==> src/rtl/addsub_acc_pipe.sv <==
// rtl/addsub_acc_pipe.sv - 2-stage signed add/sub accumulator with valid/ready input and optional halt-on-overflow
// Define ADDSUB_ACC_SAT_EN to saturate S on ADD/SUB overflow instead of wrapping.
module addsub_acc_pipe #(
    parameter int WIDTH      = 8,
    parameter int CNT_WIDTH  = 8,
    parameter int HALT_ON_OF = 0
) (
    input  logic                 Clk,
    input  logic                 Resetn,
    input  logic                 In_valid,
    output logic                 In_ready,
    input  logic [1:0]           Op,
    input  logic [WIDTH-1:0]     A,
    input  logic                 Clr_of,
    output logic [WIDTH-1:0]     S,
    output logic                 Out_valid,
    output logic                 OF,
    output logic                 OF_sticky,
    output logic [CNT_WIDTH-1:0] Count
);

    localparam logic [1:0] OP_ADD  = 2'b00;
    localparam logic [1:0] OP_SUB  = 2'b01;
    localparam logic [1:0] OP_LOAD = 2'b10;
    localparam logic [1:0] OP_CLR  = 2'b11;

    localparam logic             HALT_EN = (HALT_ON_OF != 0);
    localparam logic [WIDTH-1:0] S_MAX   = {1'b0, {(WIDTH-1){1'b1}}};
    localparam logic [WIDTH-1:0] S_MIN   = {1'b1, {(WIDTH-1){1'b0}}};

    typedef enum logic {RUN, HALT} state_t;

    state_t           state;
    logic [WIDTH-1:0] a_r;
    logic [1:0]       op_r;
    logic             v_r;

    logic [WIDTH-1:0] b;
    logic [WIDTH-1:0] sum;
    logic             arith;
    logic             ovf_next;
    logic [WIDTH-1:0] s_next;
    logic             accept;

    // SUB is S + ~a + 1, so one overflow rule covers both: operands agree in sign, result differs.
    always_comb begin
        arith    = (op_r == OP_ADD) || (op_r == OP_SUB);
        b        = (op_r == OP_SUB) ? ~a_r : a_r;
        sum      = S + b + WIDTH'(op_r == OP_SUB);
        ovf_next = arith && (S[WIDTH-1] == b[WIDTH-1]) && (sum[WIDTH-1] != S[WIDTH-1]);
        s_next   = sum;
        case (op_r)
            OP_LOAD: s_next = a_r;
            OP_CLR:  s_next = '0;
            default: begin
`ifdef ADDSUB_ACC_SAT_EN
                if (ovf_next) begin
                    s_next = S[WIDTH-1] ? S_MIN : S_MAX;
                end
`endif
            end
        endcase
    end

    // Refusing the slot behind an overflowing op means nothing needs flushing on halt.
    assign In_ready = Resetn && (state == RUN) && !(HALT_EN && v_r && ovf_next);
    assign accept   = In_valid && In_ready;

    always_ff @(posedge Clk or negedge Resetn) begin
        if (!Resetn) begin
            state     <= RUN;
            a_r       <= '0;
            op_r      <= OP_ADD;
            v_r       <= 1'b0;
            S         <= '0;
            OF        <= 1'b0;
            OF_sticky <= 1'b0;
            Count     <= '0;
            Out_valid <= 1'b0;
        end else begin
            v_r       <= accept;
            Out_valid <= v_r;
            if (accept) begin
                a_r  <= A;
                op_r <= Op;
            end
            if (v_r) begin
                S     <= s_next;
                OF    <= ovf_next;
                Count <= (op_r == OP_CLR) ? '0 : Count + CNT_WIDTH'(1);
            end
            if (v_r && ovf_next) begin
                OF_sticky <= 1'b1;
            end else if (Clr_of) begin
                OF_sticky <= 1'b0;
            end
            case (state)
                RUN:     if (HALT_EN && v_r && ovf_next) state <= HALT;
                HALT:    if (Clr_of && !(v_r && ovf_next)) state <= RUN;
                default: state <= RUN;
            endcase
        end
    end

endmodule

==> config.mk <==
export PLATFORM = ihp-sg13g2
export DESIGN_NAME = addsub_acc_pipe
export DESIGN_NICKNAME = d
export VERILOG_FILES = /design/src/rtl/addsub_acc_pipe.sv
export SDC_FILE = /design/constraint.sdc
export NUM_CORES = 1
export LEC_CHECK = 0
export BUFFER_PORTS_ARGS = -buffer_cell sg13g2_buf_2
export CAP_MARGIN = 10
export CORE_UTILIZATION = 55
export DETAILED_ROUTE_END_ITERATION = 12
export HOLD_SLACK_MARGIN = 0.1
export PLACE_DENSITY = 0.78
export SETUP_SLACK_MARGIN = 0.2
export SYNTH_ARGS = -nofsm -noshare
export SYNTH_HDL_FRONTEND = slang
export SYNTH_SLANG_ARGS = --single-unit
==> constraint.sdc <==
create_clock -name Clk -period 5.75 [get_ports Clk]
set_clock_uncertainty 0.2 [all_clocks]
set_input_delay 0 -clock Clk [delete_from_list [all_inputs] [get_ports Clk]]
set_output_delay 0 -clock Clk [all_outputs]
set_load 0.01 [all_outputs]
==> results of run 1 <==
## synth_stat cells (8+ instances only)
cell type,n
nor2b_1,8
and2_1,10
dfrbpq_1,31
a21oi_1,12
mux2_1,21
nor2_1,27
o21ai_1,24
xnor2_1,9
a22oi_1,19
buf_1,14
nand3_1,8
inv_1,15
nand2_1,31
## state kept, by name, summed over array words and instances, names as in the netlist
signal     cells
OF_sticky      1
v_r            1
Out_valid      1
op_r           2
a_r            8
state          1
S              8
OF             1
Count          8
## power by group through the flow
stage / logic (mW) / registers [mW] / clock network, mW
4_1_cts: 0.356 / 0.399 / 0.110
5_1_grt: 0.395 / 0.405 / 0.120
6_report: 0.357 / 0.398 / 0.108
2_1_floorplan: 0.251 / 0.400 / 0
3_5_place_dp: 0.341 / 0.402 / 0
3_3_place_gp: 0.331 / 0.398 / 0
## worst max-delay path, cell delays in order (launching register included)
cell and delay (ns):
dfrbpq_1 0.26, buf_1 0.18, nor2b_2 0.21, a221oi_1 0.11, or3_1 0.22, a221oi_1 0.35, a22oi_1 0.19, nor3_2 0.23
mux2_1 0.24, a21oi_1 0.08, dlygate4sd3_1 0.38
## per-stage QoR
| stage | instance area (sq um) | power (mW) | std cells | hold WS (ns) | util |
|---|---|---|---|---|---|
| floorplan | 3980 | 0.652 | 275 | -0.129 | - |
| global placement | 4280 | 0.729 | 315 | -0.0592 | 0.610 |
| detailed placement | 4280 | 0.743 | 315 | -0.0549 | 0.610 |
| CTS | 4750 | 0.865 | 345 | 0.103 | 0.676 |
| global route | 4750 | 0.919 | 345 | 0.121 | 0.676 |
| finish | 4750 | 0.863 | 345 | 0.104 | 0.676 |
## path summary, 6_finish.rpt
check,startpoint,to,slack [ns],cells after the start
hold reg to reg,OF_sticky,OF_sticky,0.10,2
setup / recovery,op_r[0],state,2.97,10
max in group asynchronous,Resetn,op_r[1],4.69,4
setup reg to reg,op_r[0],state,2.97,10
hold / removal,OF_sticky,OF_sticky,0.10,2
min in group asynchronous,Resetn,Count[4],0.18,2
## area by class of cell
cell class / instances / share of cell area
flip-flops and latches: 31 / 0.320
clock inverters: 1 / 0.00115
multi-input cells: 211 / 0.464
clock buffers: 9 / 0.0275
inverters: 15 / 0.0172
repair buffers: 78 / 0.170
## metal layers
metal   GRT usage  part of all wire  vias to the layer above
Metal5          0                 0                        -
Metal1          -                 -                     1113
Metal3      0.116              0.41                       55
Metal2      0.210              0.55                      939
Metal4    0.00166             0.037                        0
## kinds of logic (layout without fill, tap and decap cells)
| kind of cell | after synthesis | after routing | synth area share |
|---|---|---|---|
| xor gates and xnor gates | 13 | 13 | 0.0474 |
| muxes | 21 | 21 | 0.0957 |
| AOI/OAI and AO/OA | 61 | 61 | 0.155 |
| and+or+nand+nor | 116 | 116 | 0.255 |
| DFF | 31 | 31 | 0.382 |
| buffers and inverters | 33 | 103 | 0.0652 |
==> metrics, run 1 <==
status finished, final reports clean; Pwr Density 182 nW/um^2; synth warn 1; post-synth cell types 30; syn nets between 200 and 300; Leakage between 150 and 200 nW; DR WL Metal4 between 200 and 300 um; layout cell share with drive strength beyond 1 0.133; Clock Sinks 31; Max clock buf depth 2; Layout Nets 360; final hold vios 0; Worst EP required 5.64 ns; Max Fanout on Critical Path 8; cts hold-fix bufs 20; Post-DRT Antenna Nets 0; minimum clock period approximately 2.8 ns; row count 22; Slew @ Worst Pin between 0.3 and 0.4 ns; final WL just under 8 mm; synth-to-layout area growth 19.2%; commonest non-fill, non-tap cell in the layout buf_2; # DRC 0; Root Driver buf_4; Die X 120 um; Initial Util 0.567; Crit. End Element flip-flop; Setup Fix Bufs, Post-CTS 0; maxcap violations 0; H-tree depth 3; WL Metal2 4.32 mm; Net Sw Frac 0.318; Slew Viols, Final 0; worst skew pair latency 0.22 ns; total gr overflow 0; crit share post-route 0.484; Setup-failing EPs final 0; biggest area consumer among synthesized cells dfrbpq_1; Final HPWL DP just under 6 mm; die area approximately 14,000 sq um; most frequent cells in the layout 33 x buf_2, 31 x dfrbpq_1, 31 x nand2_1, 27 x nor2_1, 25 x buf_1; vias between 2,000 and 2,500; Clk pwr share 0.125; drt initial violations 200; multi-input logic area between 2000 and 2500 sq um; Global Route Usage Sum 0.0788; dpl ws between 3 and 4 ns; GP Congestion 0.476; worst endpoint data arrival time about 2.7 ns; drt pass-1 iters 4; setup TNS 0 ns; max frequency 0.360 GHz; number of global-route vias before repair 2,092; Metal3 WL about 3.2 mm; internal power ~590 uW; FILL cells roughly 340; max-fanout violation count 0; first-pass GRT wire length around 13 mm; Core Box Area ~7000 sq um; WL per Instance around 23 um; Worst setup SP type flip-flop; number of port buffers 33; FF+latch count, synth 31; VDD IR max 0.00204 V; Reg area about 1500 sq um; Syn Area/Cell around 14 sq um; vias per inst around 6; n_taps 0; Net Switching about 270 uW; Cells after Synth approximately 280; setup ws final a little under 3 ns; Comb power frac 0.414; initial antenna violation count 0; Flop pwr share 0.461; RSZ-0062 raised after global routing false; largest net degree at the start of global routing 9; I/O pin total 34; Slew headroom 0.859; CTS tree done; area share of the largest cell type after synthesis 0.382; TritonCTS Buffers 9; clock transition at the registers of the reported paths ~0.050 ns; Antenna diodes 0; post-cts sizing count 0; post-synthesis sequential area ratio 0.382; dominant cells by area after synthesis dfrbpq_1 38%, mux2_1 9.6%, nand2_1 5.7%; Die Ht roughly 120 um; mapped cell area 3980 sq um; ys flop type dfrbpq_1; Worst Hold Class flip-flop to flip-flop; CP Class flip-flop to flip-flop
Power figures use the tool's default switching activity.
==> run 2, diff against run 1 <==
ABC_AREA = 1   (was unset)
CORE_UTILIZATION = 50   (was 55)
clock period = 2.2 ns   (was 5.75 ns; I/O delays follow)
==> run 2 against run 1 <==
  * Sequential cell count stayed put
  * Clock power grew to 2.5 times the previous value
  * Sequential power is 140% higher
  * Synthesized cell count is 36% lower
  * Critical path type unchanged
==> metrics, run 2 <==
maximum single-stage delay on the critical path 0.24 ns (-0.14 ns); number of port buffers 33 (unchanged); row count 19 (-14%); Layout Nets 265 (-26%); cell with the most instances after synthesis dfrbpq_1; Syn Area/Cell 16.5 sq um (+14%); Initial Util 0.532 (-0.0343); status finished, final reports clean; Global Route Usage Sum 0.0629 (-0.0159); drt initial violations 91 (-55%); max frequency 0.545 GHz (+52%); Core Box Area 5450 sq um (-22%); Endpoint, Worst Hold Count[0]; VDD IR max 0.00418 V (+110%); vias 1,394 (-34%); Max clock buf depth 2 (unchanged); Max Fanout on Critical Path 7 (-1); Synth top cells by count 31 x dfrbpq_1, 22 x inv_1, 18 x a21oi_1, 16 x nand2_1, 15 x nor2_1; Worst Hold Class flip-flop to flip-flop; worst endpoint data arrival time 1.73 ns (-0.95 ns); XOR/XNOR share of the synthesized area 0.0651 (+0.0177); Final HPWL DP 3.67 mm (-38%); Slew @ Worst Pin 0.315 ns (-0.0370 ns); largest family of logic cells by synthesized area simple AND/OR/NAND/NOR gates; first-pass GRT wire length 8.47 mm (-34%); # DRC 0 (unchanged); initial antenna violation count 0 (unchanged); most used cell, CP nand2_2; Setup-failing EPs final 0 (unchanged); Final Util 0.691 (+0.0153); post-synthesis sequential area ratio 0.524 (+0.142); post-cts sizing count 0 (unchanged); synth warn 1 (unchanged); crit share post-route 0.834 (+0.351); RR Startpoint op_r[1]; Worst setup SP type flip-flop; minimum clock period 1.84 ns (-0.946 ns); complex-gate fraction of the synthesized area 0.128 (-0.0272); syn nets 190 (-34%); GP Congestion 0.495 (+3.9%); largest net degree at the start of global routing 9 (unchanged); post-synthesis simple-gate area fraction 0.179 (-0.0763); maxcap violations 0 (unchanged); Hold WS 0.120 ns (+0.0161 ns); clock transition at the registers of the reported paths 0.04 ns (about the same); layout cell share with drive strength beyond 1 0.224 (+0.0907); Post-DRT Antenna Nets 0 (unchanged); biggest area consumer among synthesized cells dfrbpq_1; TritonCTS Buffers 9 (unchanged); die area 12,400 sq um (-14%); mapped cell area 2900 sq um (-27%); final WL 5.28 mm (-33%); Reg-to-Reg End state; Leakage 135 nW (-22%); mux cell area share after synthesis 0.0438 (-0.0519); Slew Viols, Final 0 (unchanged); biggest regs Count x8, S x8, a_r x8; Cells after Synth 176 (-36%); ys flop type dfrbpq_1; Die X 111 um (-7.4%); Crit. End Element flip-flop; CTS tree done; number of global-route vias before repair 1,369 (-35%); dominant cells by area after synthesis dfrbpq_1 52%, a21oi_1 5.6%, mux2_1 4.4%; Max stage delay cell, worst path dfrbpq_1; Die Ht 111 um (-7.4%); Slew headroom 0.874 (+0.0148); setup TNS 0 ns (unchanged); CP Cell Sequence inv_8 > nand2_2 > buf_1 > xor2_1 > xnor2_1 > nand2_1 > nand2_2 > nand2_2 > nand2_2 > nand2_2 > nand2_2 > nand2_2 > nand2_2 > nand2_2 > nand2_2 > nand2_2 > a21oi_2; total gr overflow 0 (unchanged); post-synth cell types 21 (-30%); cell depth of the worst hold path 2 (unchanged); depth of the most critical reg-to-reg path 17 (+7); Clock Sinks 31 (unchanged); max-fanout violation count 0 (unchanged); Root Driver buf_4; Reg2Reg Setup Slack 0.36 ns (-2.60 ns); drt pass-1 iters 4 (unchanged); worst skew pair latency 0.21 ns (about the same); CP Class flip-flop to flip-flop; Pwr Density 446 nW/um^2 (+150%); Power, Total 1.68 mW (+95%); final hold vios 0 (unchanged); Antenna diodes 0 (unchanged); WL per Instance 21.1 um (-6.9%); vias per inst 5.58 (-8.7%); commonest non-fill, non-tap cell in the layout buf_2; n_taps 0 (unchanged); FF+latch count, synth 31 (unchanged); RSZ-0062 raised after global routing false; synth-to-layout area growth 29.8%; H-tree depth 3 (unchanged); most frequent cells in the layout 34 x buf_2, 31 x dfrbpq_1, 24 x dlygate4sd3_1, 23 x inv_1, 18 x a21oi_1; Hold Startpoint Count[0]; I/O pin total 34 (unchanged); area share of the largest cell type after synthesis 0.524 (+0.142); Worst EP required 2.09 ns (-3.55 ns)
==> run 2: cell type report <==
| cell class | count | area, sq um |
|---|---|---|
| fillers | 256 | 1680 |
| flip-flops and latches | 31 | 1520 |
| multi-input cells | 119 | 1200 |
| repair buffers | 67 | 766 |
| inverters | 23 | 138 |
| clock buffers | 9 | 131 |
| clock inverters | 1 | 5.44 |
==> run 2: how the worst max path moves through the flow <==
stage               startpoint   endpoint  depth (start not counted)
finish                 op_r[1]      state                         17
global route           op_r[1]         OF                         17
CTS                    op_r[0]      state                         16
detailed placement     op_r[0]  OF_sticky                         16
global placement       op_r[0]  OF_sticky                         16
floorplan              op_r[1]      state                         18
==> run 2: kinds of logic after synthesis <==
group,after synthesis
simple gates,61
compound gates,38
flops,31
buf+inv,26
xor+xnor,13
mux,7
==> run 2: worst max-delay path, delay by kind of cell, from the launching register on <==
family / cells / cell delay (ns)
buffers and inverters: 2 / 0.20
AO/OA/AOI/OAI: 1 / 0.07
AND/OR/NAND/NOR: 12 / 0.69
XOR/XNOR: 2 / 0.31
flip-flops: 1 / 0.24
==> run 2: stage by stage <==
stage,area (sq um),setup WS [ns],std cells
after CTS,3750,0.320,248
final,3760,0.365,250
after global placement,3220,0.381,214
after detailed placement,3220,0.339,214
after global routing,3760,0.213,250
after floorplan,2900,0.474,176
==> run 2: metal layers <==
metal,GRT usage,up-vias,wire (um)
Metal1,-,753,-
Metal4,0,0,119
Metal2,0.169,623,2950
Metal5,0,-,0
Metal3,0.0926,18,2210
==> run 2: report_power, final <==
group | total [mW] | internal, mW | switching, mW
combinational | 0.449 | 0.214 | 0.234
sequential | 0.956 | 0.897 | 0.0585
clock | 0.275 | 0.150 | 0.124
total | 1.68 | 1.26 | 0.417
==> run 2: what timing repair did <==
| action | in CTS | in global routing |
|---|---|---|
| setup buffers | 0 | 2 |
| endpoints found under the hold margin | 39 | 0 |
| hold buffers | 24 | 0 |
| endpoints found under the setup margin | 0 | 4 |
==> run 3, diff against run 2 <==
clock period = 1.65 ns   (was 2.2 ns; I/O delays follow)
==> run 3 against run 2 <==
  * The run now ends with negative setup slack unresolved
  * Via count rose by 6.3%
  * Combinational power rose by 64%
  * Critical path type unchanged
  * Register-to-register slack got worse by 0.47 ns
  * Global-route usage rose by 0.13 points
  * Sequential cell count did not move
  * Clock-buffer cell count did not move
  * Clock power rose by 36%
==> metrics, run 3 (synthesis results as in run 2) <==
# DRC 0 (unchanged); synth-to-layout area growth 36.5%; Core Box Area 5450 sq um (unchanged); Layout Nets 287 (+8.3%); minimum clock period 1.75 ns (-0.0838 ns); vias 1,482 (+6.3%); setup ws final -0.101 ns (-0.466 ns); Worst EP required 1.55 ns (-0.54 ns); Slew Viols, Final 0 (unchanged); first-pass GRT wire length 8.56 mm (+1.1%); setup TNS -0.421 ns (-0.421 ns); max-fanout violation count 0 (unchanged); clock transition at the registers of the reported paths 0.04 ns (about the same); initial antenna violation count 0 (unchanged); row count 19 (unchanged); GRT Metal4 Usage 0 (unchanged); Final Util 0.727 (+0.0356); RSZ-0062 raised after global routing true; Antenna diodes 0 (unchanged); number of port buffers 33 (unchanged); GR Util Metal3 0.101 (+0.00789); WL per Instance 20.3 um (-3.9%); Setup-failing EPs final 7 (+7); Worst setup SP type flip-flop; GP Congestion 0.485 (-2.0%); dpl cells 228 (+6.5%); final hold vios 0 (unchanged); TritonCTS Buffers 9 (unchanged); I/O pin total 34 (unchanged); DP Area 3320 sq um (+3.2%); FILL cells 232 (-9.4%); Global Route Usage Sum 0.0643 (+0.00134); Pwr Density 604 nW/um^2 (+35%); Max clock buf depth 2 (unchanged); most frequent cells in the layout 37 x buf_2, 31 x buf_1, 29 x dfrbpq_1, 20 x dlygate4sd3_1; Slew @ Worst Pin 0.307 ns (-0.00831 ns); H-tree depth 3 (unchanged); Finished Layout Cells 272 (+8.8%); layout cell share with drive strength beyond 1 0.287 (+0.0628); crit share post-route 1.06 (+0.227); drt initial violations 123 (+35%); VDD IR max 0.00547 V (+31%); Hold WS 0.104 ns (-0.0162 ns); Crit. End Element flip-flop; n_taps 0 (unchanged); number of global-route vias before repair 1,477 (+7.9%); worst skew pair latency 0.22 ns (about the same); Final HPWL DP 3.74 mm (+2.0%); Max Fanout on Critical Path 5 (-2); max frequency 0.571 GHz (+4.8%); Finished Cell Area 3960 sq um (+5.2%); largest net degree at the start of global routing 9 (unchanged); Leakage 126 nW (-6.5%); commonest non-fill, non-tap cell in the layout buf_2; Initial Util 0.532 (unchanged); Worst Hold Class flip-flop to flip-flop; final WL 5.52 mm (+4.5%); dpl ws -0.0235 ns (-0.363 ns); Post-DRT Antenna Nets 0 (unchanged); CP Class flip-flop to flip-flop; maxcap violations 0 (unchanged); Clock Sinks 31 (unchanged); status finished, violations left; Root Driver buf_4; CTS tree done; Top Usage Layer GRT Metal2; Slew headroom 0.878 (+0.00331); Power, Total 2.39 mW (+42%); Die X 111 um (unchanged); die area 12,400 sq um (unchanged); vias per inst 5.45 (-2.3%); Die Ht 111 um (unchanged); failing checks negative setup slack; total gr overflow 0 (unchanged); worst endpoint data arrival time 1.65 ns (-0.08 ns); drt pass-1 iters 4 (unchanged); biggest regs Count x8, S x8, a_r x8; Metal2 Usage GRT 0.165 (-0.00428)
==> run 3: changes by cell type in the layout (fill, tap and decap cells not counted), moves of 4 or more <==
cell           delta
buf_1            +22
nand2_2           +7
inv_2             +5
dlygate4sd3_1     -4
inv_1             -5
nand2_1           -7
==> run 3: what timing repair did <==
item,CTS,global route
pin swaps,1,10
hold buffers,20,1
setup buffers,7,7
hold endpoints to repair,30,16
setup endpoints to repair,7,15
resized for setup,5,17
==> run 3: final timing paths <==
| path | start | endpoint | slack, ns | cells past startpoint |
|---|---|---|---|---|
| max | op_r[1] | state | -0.10 | 17 |
| min | Count[0] | Count[0] | 0.10 | 2 |
| max reg2reg | op_r[1] | state | -0.10 | 17 |
| min reg2reg | Count[0] | Count[0] | 0.10 | 2 |
| max in group asynchronous | Resetn | S[3] | 0.60 | 4 |
| min in group asynchronous | Resetn | Count[5] | 0.17 | 2 |
==> run 3: metal layers <==
| layer | part of all wire | vias up | routed length [um] |
|---|---|---|---|
| Metal5 | 0.0022 | - | 12 |
| Metal4 | 0.017 | 2 | 92 |
| Metal3 | 0.41 | 23 | 2250 |
| Metal2 | 0.57 | 663 | 3170 |
| Metal1 | - | 794 | - |
==> run 3: layout make-up <==
class	instances	area (sq um)	area share
flip-flops and latches	31	1520	0.385
multi-input cells	119	1250	0.316
repair buffers	89	902	0.228
inverters	23	147	0.0371
clock buffers	9	131	0.0330
clock inverters	1	5.44	0.00138
==> run 3: where the power goes <==
| part | internal, mW | switching [mW] |
|---|---|---|
| Clock | 0.201 | 0.173 |
| Sequential | 1.20 | 0.0801 |
| Combinational | 0.365 | 0.373 |
| Total | 1.76 | 0.626 |
==> run 3: critical path, cell delays in order (launching register included) <==
cell	delay, ns
dfrbpq_2	0.22
inv_8	0.03
nand2_2	0.05
buf_4	0.12
xor2_1	0.18
xnor2_1	0.16
nand2_1	0.11
nand2_2	0.05
nand2_2	0.05
nand2_2	0.04
nand2_2	0.05
nand2_2	0.04
nand2_2	0.06
nand2_2	0.05
nand2_2	0.05
nand2_2	0.03
nand2_2	0.07
a21oi_2	0.08
